===== src/rtl/uart_tx_arbiter.sv =====
// uart_tx_arbiter: round-robin arbiter that merges several byte-stream requesters onto one
// UART transmit byte stream. An owner keeps the grant for a whole packet, ending at req_last.
// It also loses the grant after MAX_BURST bytes, so one long stream cannot starve the others.
//
// Ports
//   clk        single clock, all state updates on the rising edge
//   rst_n      asynchronous active-low reset
//   req_valid  per-requester byte available
//   req_data   requester i byte in bits [8i+7:8i]
//   req_last   per-requester last-byte-of-packet flag
//   req_ready  per-requester accept; only the current owner can see ready
//   tx_data    byte presented to the UART transmitter
//   tx_valid   tx_data holds a byte
//   tx_ready   transmitter accepts tx_data this cycle
//   grant_id   index of current owner, 0 when idle
//   busy       a grant is held
//   burst_cut  one-cycle pulse when a grant is released by the burst limit

module uart_tx_arbiter #(
  parameter int unsigned NUM_REQ   = 3,
  parameter int unsigned MAX_BURST = 64
) (
  input  logic                 clk,
  input  logic                 rst_n,
  input  logic [NUM_REQ-1:0]   req_valid,
  input  logic [8*NUM_REQ-1:0] req_data,
  input  logic [NUM_REQ-1:0]   req_last,
  output logic [NUM_REQ-1:0]   req_ready,
  output logic [7:0]           tx_data,
  output logic                 tx_valid,
  input  logic                 tx_ready,
  output logic [1:0]           grant_id,
  output logic                 busy,
  output logic                 burst_cut
);

  typedef enum logic [0:0] {StIdle, StLocked} state_e;

  localparam logic [7:0] BurstMax = 8'(MAX_BURST);
  localparam logic [1:0] LastIdx  = 2'(NUM_REQ - 1);

  state_e     state;
  logic [1:0] rr_ptr;
  logic [7:0] burst_cnt;

  logic       own_valid;
  logic       own_last;
  logic [7:0] own_data;
  logic       slot_free;
  logic       accept;
  logic       sel_found;
  logic [1:0] sel_idx;
  logic [2:0] scan_idx;
  logic [1:0] next_ptr;
  logic [7:0] cnt_inc;

  // Owner's request lines, selected by the current grant.
  always_comb begin
    own_valid = 1'b0;
    own_last  = 1'b0;
    own_data  = 8'h00;
    for (int i = 0; i < NUM_REQ; i++) begin
      if (grant_id == 2'(i)) begin
        own_valid = req_valid[i];
        own_last  = req_last[i];
        own_data  = req_data[8*i +: 8];
      end
    end
  end

  // The output register can take a new byte when it is empty or being drained this cycle.
  assign slot_free = !tx_valid || tx_ready;
  assign accept    = (state == StLocked) && own_valid && slot_free;

  always_comb begin
    req_ready = '0;
    if (state == StLocked) begin
      for (int i = 0; i < NUM_REQ; i++) begin
        if (grant_id == 2'(i)) begin
          req_ready[i] = slot_free;
        end
      end
    end
  end

  // Round-robin scan: first valid requester at or after rr_ptr, wrapping modulo NUM_REQ.
  always_comb begin
    sel_found = 1'b0;
    sel_idx   = 2'd0;
    scan_idx  = 3'd0;
    for (int k = 0; k < NUM_REQ; k++) begin
      scan_idx = {1'b0, rr_ptr} + 3'(k);
      if (scan_idx >= 3'(NUM_REQ)) begin
        scan_idx = scan_idx - 3'(NUM_REQ);
      end
      for (int i = 0; i < NUM_REQ; i++) begin
        if (!sel_found && (scan_idx == 3'(i)) && req_valid[i]) begin
          sel_found = 1'b1;
          sel_idx   = 2'(i);
        end
      end
    end
  end

  assign next_ptr = (grant_id == LastIdx) ? 2'd0 : grant_id + 2'd1;
  assign cnt_inc  = (burst_cnt == BurstMax) ? burst_cnt : burst_cnt + 8'd1;
  assign busy     = (state == StLocked);

  always_ff @(posedge clk or negedge rst_n) begin
    if (!rst_n) begin
      state     <= StIdle;
      rr_ptr    <= 2'd0;
      burst_cnt <= 8'd0;
      grant_id  <= 2'd0;
      tx_valid  <= 1'b0;
      tx_data   <= 8'h00;
      burst_cut <= 1'b0;
    end else begin
      burst_cut <= 1'b0;

      // Output register: load on accept, otherwise empty once the transmitter takes it.
      if (accept) begin
        tx_valid <= 1'b1;
        tx_data  <= own_data;
      end else if (tx_ready) begin
        tx_valid <= 1'b0;
      end

      unique case (state)
        StIdle: begin
          if (sel_found) begin
            state     <= StLocked;
            grant_id  <= sel_idx;
            burst_cnt <= 8'd0;
          end
        end
        StLocked: begin
          if (accept) begin
            burst_cnt <= cnt_inc;
            if (own_last || (cnt_inc == BurstMax)) begin
              state     <= StIdle;
              rr_ptr    <= next_ptr;
              grant_id  <= 2'd0;
              // A last byte landing exactly on the limit is an ordinary release.
              burst_cut <= !own_last;
            end
          end
        end
        default: state <= StIdle;
      endcase
    end
  end

endmodule


===== config.mk =====
export PLATFORM = ihp-sg13g2
export DESIGN_NAME = uart_tx_arbiter
export DESIGN_NICKNAME = d
export VERILOG_FILES = /design/src/rtl/uart_tx_arbiter.sv
export SDC_FILE = /design/constraint.sdc
export NUM_CORES = 1
export LEC_CHECK = 0
export BUFFER_PORTS_ARGS = -buffer_cell sg13g2_buf_2
export CORE_UTILIZATION = 55
export CTS_BUF_LIST = sg13g2_buf_8 sg13g2_buf_16
export DETAILED_ROUTE_END_ITERATION = 8
export GPL_TIMING_DRIVEN = 1
export PLACE_DENSITY = 0.83
export SYNTH_ARGS = -nofsm -noshare
export SYNTH_HDL_FRONTEND = slang
export SYNTH_SLANG_ARGS = --single-unit

===== constraint.sdc =====
create_clock -name clk -period 2.8 [get_ports clk]
set_clock_uncertainty 0.2 [all_clocks]
set_input_delay 0.28 -clock clk [delete_from_list [all_inputs] [get_ports clk]]
set_output_delay 0.28 -clock clk [all_outputs]
set_load 0.05 [all_outputs]

==> results.yml, run 1 <==
clock_network:
  htree_levels: 2
  tritoncts: "built"
  clock_latency_ns: 0.14
  cts.clk_slew.worst_paths_ns: 0.03
  cts_post_setup_buffers_inserted: 0
  hold_buffers: 0
  root_buffer: "buf_8"
  cts_buffer_depth: 2
  cts-resized-gates: 0
  clock_sinks: 23
  cts-buffers-inserted: 5
timing:
  fin_crit_sh_pct: 60.0
  fin_crit_ns: 1.68
  drv_fanout: 0
  tightest_slew_ns: 0.235
  holdWs_ns: 0.0803
  drv_slew: 0
  hold_violations: 0
  fmax_ghz: 0.595
  rsz0062_at_grt: "false"
  slew_headroom_pct: 90.6
  finalSetupViolCount: 0
  setup_tns_ns: 0
floorplanning:
  die_x_microns: 101
  dieHeight_microns: 101
  row_count: 17
  dieArea_sq_um: 10100
  io-pin-count: 49
  taps: 0
  initial_utilization_pct: 56.5
  design.core.area_sq_um: 4190
yosys:
  ys_ff_latch: 23
  netlist_area_sq_um: 2370
  synth_compound_area_share_pct: 17.4
  yosys.area_share.simple_pct: 18.3
  synth_xor_area_share_pct: 1.22
  synth_cell_types: 29
  synth_comb_area_leader: "simple AND/OR/NAND/NOR gates"
  synth_mux_area_share_pct: 11.6
  syn_nets: 173
  yosys_warnings: 1
  syn_area_per_cell_sq_um: 16.9
  postSynthCellCount: 140
  yosysSeqAreaShare_pct: 47.5
drt:
  dr.pass1.iters: 4
  routedWlPerCell_microns: 25.8
  drt.antenna.violating_nets: 0
  wirelength_metal2_microns: 2880
  wl_metal4_microns: 214
  drt_iter0_markers: 51
  vias_per_cell: 6.19
  drc: 0
  wl_metal3_microns: 2040
  wirelength_microns: 5130
  vias: 1231
layout:
  mostFrequentLayoutCells: "buf_2, dfrbpq_1, nand2_1, o21ai_1, mux2_1"
  syn_to_final_growth_pct: 23.9
  drive_gt1_share_pct: 29.6
  diodes: 0
  fillerInstances: 199
  final_common_cell: "buf_2"
  layout.nets: 233
  multi_input_area_sq_um: 1150
  register_area_sq_um: 1130
global_route:
  gr-usage-all-layers_pct: 7.51
  grt_max_degree: 9
  antenna_found_initial: 0
  grt_pass1_wl_microns: 7980
  overflow: 0
  grt_pass1_vias: 1232
run:
  cap_viol_max_count: 0
power_and_ir_drop:
  max-vdd-ir-drop_mv: 4.32
  leakagePower_uw: 0.0991
  power_uw: 1470
  power.density_nw_per_um2: 499
worst_hold_path:
  hold_class: "register to register"
worst_setup_path:
  cp_max_fo: 8
  path_class: "register to register"
  critPathRequiredTime_ns: 2.62
  rrSetupSlack_ns: 1.12
  worstSetupEndpointType: "register"
  cp-start-kind: "register"
  arrival_ns: 1.50
place:
  routabilityCongestion: 0.512
  post-dp-hpwl_microns: 4190
  portBuffers: 48
status:
  status: "finished, final reports clean"
==> where the power goes <==
| group | switching, uW | internal (uW) | total [uW] |
|---|---|---|---|
| Combinational | 376 | 219 | 594 |
| Sequential | 61.0 | 597 | 658 |
| Clock | 81.1 | 133 | 214 |
==> final timing paths <==
kind,from,endpoint,cells after the start
max in group asynchronous,rst_n,tx_data[6],3
min,tx_data[3],tx_data[3],2
max reg2reg,grant_id[0],burst_cnt[1],8
min in group asynchronous,rst_n,burst_cnt[5],1
min reg2reg,tx_data[3],tx_data[3],2
max,grant_id[0],burst_cnt[1],8
==> final cells by class <==
class | count | share of cell area, %
clock inverter | 1 | 0.185
timing repair buffer | 58 | 17.3
multi-input combinational | 106 | 39.1
sequential | 23 | 38.3
inverter | 6 | 1.11
clock buffer | 5 | 4.01
==> synth_stat cells (all sizes together) <==
library cell	count	share of area [%]
nand3	3	1.1
nor2b	5	1.9
buf	5	2.7
nand3b	1	0.54
nor2	5	1.7
nor4	1	0.46
nand2b	2	0.77
a21oi	4	2.0
nor3	7	2.7
nand4	1	0.46
and4	1	0.69
xor2	1	0.61
a22oi	10	4.6
a21o	8	4.3
mux2	15	12
xnor2	1	0.61
dfrbpq	23	48
and2	4	1.5
nand2	18	5.7
inv	6	1.4
o21ai	17	6.5
or2	2	0.77
==> worst max-delay path, cell delays in order (launching register included) <==
cell      delay, ns
dfrbpq_1       0.29
buf_1          0.19
nor2b_1        0.06
mux2_2         0.16
nand2_2        0.07
buf_1          0.17
buf_1          0.18
o21ai_1        0.11
mux2_1         0.12
==> cell families after synthesis <==
| logic type | count (synthesis) |
|---|---|
| simple gates | 50 |
| buf+inv | 11 |
| xor+xnor | 2 |
| flops | 23 |
| compound gates | 39 |
| mux | 15 |
==> through the flow <==
step	instance area, sq um	worst slack, ns	cells	utilization (%)
CTS	2940	1.13	199	70.1
detailed placement	2820	1.13	193	67.1
global placement	2820	1.23	193	67.1
floorplan	2370	1.10	140	-
global route	2940	0.969	199	70.1
finish	2940	1.12	199	70.1
==> sequential cells by signal, summed over array words and instances, names as in the netlist <==
register / flops
busy: 1
tx_valid: 1
grant_id: 2
burst_cut: 1
burst_cnt: 8
tx_data: 8
rr_ptr: 2
==> layer usage <==
layer	up-vias	track usage [%]	part of all wire [%]
Metal1	634	-	-
Metal4	0	0	4.2
Metal3	40	10.2	40
Metal2	557	21.2	56
Metal5	-	0	0
(Power assumes the default switching activity.)
==> run 2, diff against run 1 <==
CORE_UTILIZATION = 46   (was 55)
PLACE_DENSITY = 0.74   (was 0.83)
clock period = 1.36 ns   (was 2.8 ns; I/O delays follow)
==> results.yml, run 2 (synthesis gave the netlist of run 1 again) <==
layout:
  fin_cells: 215
  diodes: 0
  final_util_pct: 63.8
  layout.nets: 247
  final_area_sq_um: 3100
  final_common_cell: "buf_2"
  top_regs: "burst_cnt (8), tx_data (8)"
  mostFrequentLayoutCells: "buf_2, buf_1, dfrbpq_1"
  syn_to_final_growth_pct: 30.9
  drive_gt1_share_pct: 33.5
timing:
  fin_crit_sh_pct: 96.8
  drv_slew: 0
  hold_violations: 0
  holdWs_ns: 0.0220
  tightest_slew_ns: 0.221
  fin_crit_ns: 1.32
  fmax_ghz: 0.760
  slew_headroom_pct: 91.2
  finalSetupViolCount: 0
  drv_fanout: 0
  rsz0062_at_grt: "true"
floorplanning:
  dieArea_sq_um: 11400
  taps: 0
  row_count: 18
  io-pin-count: 49
  die_x_microns: 107
  dieHeight_microns: 107
  design.core.area_sq_um: 4870
  initial_utilization_pct: 48.7
drt:
  drt_iter0_markers: 91
  routedWlPerCell_microns: 24.6
  vias: 1284
  dr.pass1.iters: 4
  wirelength_microns: 5280
  drc: 0
  drt.antenna.violating_nets: 0
  vias_per_cell: 5.97
status:
  status: "finished, final reports clean"
global_route:
  grt_max_degree: 9
  grt_pass1_vias: 1233
  overflow: 0
  grt_pass1_wl_microns: 7960
  gr-usage-all-layers_pct: 6.52
  antenna_found_initial: 0
clock_network:
  tritoncts: "built"
  cts_buffer_depth: 2
  clock_sinks: 23
  htree_levels: 2
  cts.clk_slew.worst_paths_ns: 0.03
  clock_latency_ns: 0.14
  cts-buffers-inserted: 5
  root_buffer: "buf_8"
run:
  cap_viol_max_count: 0
place:
  routabilityCongestion: 0.482
  placed_area_sq_um: 2900
  portBuffers: 48
  placed_cells: 202
  post-dp-hpwl_microns: 4310
worst_hold_path:
  hold_class: "input pin to register"
worst_setup_path:
  path_buf_inv: 0
  cp.depth: 5
  arrival_ns: 1.14
  path_cells: "and4_2 > nand4_1 > a21o_1 > a21oi_2 > mux2_1"
  rrSetupSlack_ns: 0.04
  critPathMaxStageDelay_ns: 0.19
  crit_start: "burst_cnt[3]"
  regToRegEndpoint: "rr_ptr[0]"
  critPathRequiredTime_ns: 1.18
  cp_max_fo: 5
  cp_top_family: "compound AO/OA/AOI/OAI gates"
  worstSetupEndpointType: "register"
  crit_path_top_delay_cell: "dfrbpq_2"
  path_class: "register to register"
  r2r_start: "burst_cnt[3]"
  crit_end: "rr_ptr[0]"
  cp-start-kind: "register"
  rr_worst_depth: 5
power_and_ir_drop:
  max-vdd-ir-drop_mv: 7.12
  power.density_nw_per_um2: 1000
  leakagePower_uw: 0.129
-- run 2: cell count changes in the layout (fill, tap and decap cells not counted), moves of 2 or more --
cell	change
nor3_1	-2
dfrbpq_2	+5
buf_2	+4
buf_1	+9
dfrbpq_1	-5
nor3_2	+2
-- run 2: repair_timing --
action,in CTS,in global routing
setup buffers,0,4
endpoints found under the hold margin,1,0
resized for setup,0,8
hold buffers,1,0
setup endpoints to repair,0,9
-- run 2: routing by layer --
layer | wire length [microns] | track usage (%)
Metal2 | 3050 | 18.2
Metal3 | 2030 | 9.03
Metal5 | 0 | 0
Metal4 | 205 | 0
-- run 2: worst min-delay path by stage --
stage / start / end / slack (ns) / cells past startpoint
detailed placement: tx_data[6] / tx_data[6] / 0.08 / 2
floorplan: rst_n / burst_cnt[0] / 0.03 / 0
global route: req_data[18] / tx_data[2] / 0.02 / 3
finish: tx_ready / tx_valid / 0.02 / 3
global placement: tx_data[3] / tx_data[3] / 0.07 / 2
CTS: req_data[22] / tx_data[6] / 0.02 / 3
-- run 2: power breakdown --
group	total [uW]	internal, uW	switching (uW)
clock	449	278	171
sequential	1340	1240	108
combinational	1320	502	818
total	3110	2020	1100
-- run 2: metrics by stage --
step                total power, uW  setup WS (ns)  TNS [ns]
floorplan                      2280       -0.00679   -0.0136
global placement               2600         0.0584         0
detailed placement             2630         0.0257         0
CTS                            3090         0.0211         0
global route                   3260        -0.0270   -0.0563
finish                         3110         0.0439         0
-- run 2: worst min-delay path, cell delays in order --
cell and delay, ns:
buf_2 0.05, nand2b_1 0.08, nand2_1 0.05
-- run 2: final cells by class --
type / count / area, sq um
inverter: 6 / 34.5
clock inverter: 3 / 16.3
fill: 257 / 1760
clock buffer: 5 / 118
timing repair buffer: 72 / 626
sequential: 23 / 1140
multi-input combinational: 106 / 1170
==> run 3, diff against run 2 <==
RECOVER_POWER = 100   (was unset)
==> results.yml, run 3 (synthesis gave the netlist of run 1 again) <==
global_route:
  grt_pass1_wl_microns: 7960
  grt_pass1_vias: 1233
  overflow: 0
  gr-usage-all-layers_pct: 6.52
  antenna_found_initial: 0
  grt_max_degree: 9
power_and_ir_drop:
  power.density_nw_per_um2: 997
  leakagePower_uw: 0.128
  max-vdd-ir-drop_mv: 7.10
layout:
  top_regs: "burst_cnt (8), tx_data (8)"
  diodes: 0
  final_common_cell: "buf_2"
  mostFrequentLayoutCells: "buf_2, buf_1, dfrbpq_1"
  drive_gt1_share_pct: 26.0
  syn_to_final_growth_pct: 29.7
  layout.nets: 247
  fin_cells: 215
  final_util_pct: 63.2
  fillerInstances: 265
  final_area_sq_um: 3080
timing:
  slew_headroom_pct: 90.7
  holdWs_ns: 0.0238
  drv_fanout: 0
  drv_slew: 0
  fin_crit_sh_pct: 96.8
  fin_crit_ns: 1.32
  tightest_slew_ns: 0.232
  fmax_ghz: 0.760
  finalSetupViolCount: 0
  rsz0062_at_grt: "true"
  hold_violations: 0
clock_network:
  cts-buffers-inserted: 5
  cts_buffer_depth: 2
  root_buffer: "buf_8"
  htree_levels: 2
  cts.clk_slew.worst_paths_ns: 0.03
  clock_sinks: 23
  tritoncts: "built"
  clock_latency_ns: 0.14
drt:
  routedWlPerCell_microns: 24.5
  dr.pass1.iters: 4
  drt_iter0_markers: 108
  wirelength_microns: 5260
  vias_per_cell: 6.06
  vias: 1303
  drc: 0
  drt.antenna.violating_nets: 0
worst_hold_path:
  hold_start: "tx_ready"
  hold_class: "input pin to register"
worst_setup_path:
  cp_top_family: "compound AO/OA/AOI/OAI gates"
  crit_start: "burst_cnt[3]"
  path_class: "register to register"
  critPathRequiredTime_ns: 1.18
  critPathMaxStageDelay_ns: 0.19
  cp-start-kind: "register"
  r2r_start: "burst_cnt[3]"
  cp_max_fo: 5
  path_buf_inv: 0
  arrival_ns: 1.14
  worstSetupEndpointType: "register"
  crit_path_top_delay_cell: "dfrbpq_2"
  path_cells: "and4_2 > nand4_1 > a21o_1 > a21oi_2 > mux2_1"
floorplanning:
  io-pin-count: 49
  dieArea_sq_um: 11400
  taps: 0
  initial_utilization_pct: 48.7
  die_x_microns: 107
  design.core.area_sq_um: 4870
  dieHeight_microns: 107
  row_count: 18
place:
  placed_area_sq_um: 2900
  portBuffers: 48
  post-dp-hpwl_microns: 4310
  routabilityCongestion: 0.482
  placed_cells: 202
run:
  cap_viol_max_count: 0
status:
  status: "finished, final reports clean"
run 3: cell count changes in the layout (fill, tap and decap cells not counted):
cell / delta
buf_2: -16
buf_1: +16
run 3: path summary, 6_finish.rpt:
| check | cells after the start | end | slack, ns |
|---|---|---|---|
| worst max-delay path | 5 | rr_ptr[0] | 0.04 |
| worst min-delay path | 3 | tx_valid | 0.02 |
| worst max register to register | 5 | rr_ptr[0] | 0.04 |
| worst min register to register | 2 | tx_data[6] | 0.08 |
| max in group asynchronous | 2 | burst_cnt[7] | 0.53 |
| min in group asynchronous | 1 | burst_cnt[1] | 0.14 |
run 3: timing repair:
action                                  CTS  global route
resized for setup                         0             8
hold endpoints to repair                  1             0
setup buffers                             0             4
hold buffers                              1             0
endpoints found under the setup margin    0             9
run 3: final cells by class:
type	instances	area [sq um]	share of cell area, %
Clock inverter	3	16.3	0.531
Multi-Input combinational cell	106	1170	38.2
Clock buffer	5	118	3.83
Inverter	6	34.5	1.12
Timing Repair Buffer	72	597	19.4
Sequential cell	23	1140	36.9
run 3: layer usage:
layer   up-vias  global-route usage [%]  wire [microns]
Metal4        0                       0             257
Metal1      661                       -               -
Metal3       45                    9.03            2020
Metal5        -                       0               0
Metal2      597                    18.2            2990
run 3: where the power goes:
part	total [uW]	switching (uW)	internal, uW
logic	1280	815	462
registers	1340	105	1240
clock network	447	169	278
run 3: worst register-to-register path, stage delays in order, from the launching register on:
cell and delay, ns:
dfrbpq_2 0.19, and4_2 0.19, nand4_1 0.12, a21o_1 0.17, a21oi_2 0.14, mux2_1 0.19
run 3: stage by stage:
stage               setup TNS, ns  setup slack (ns)  power, uW
finish                          0            0.0442       3070
global route              -0.0563           -0.0270       3220
CTS                             0            0.0211       3090
detailed placement              0            0.0257       2630
global placement                0            0.0584       2600
floorplan                 -0.0136          -0.00679       2280
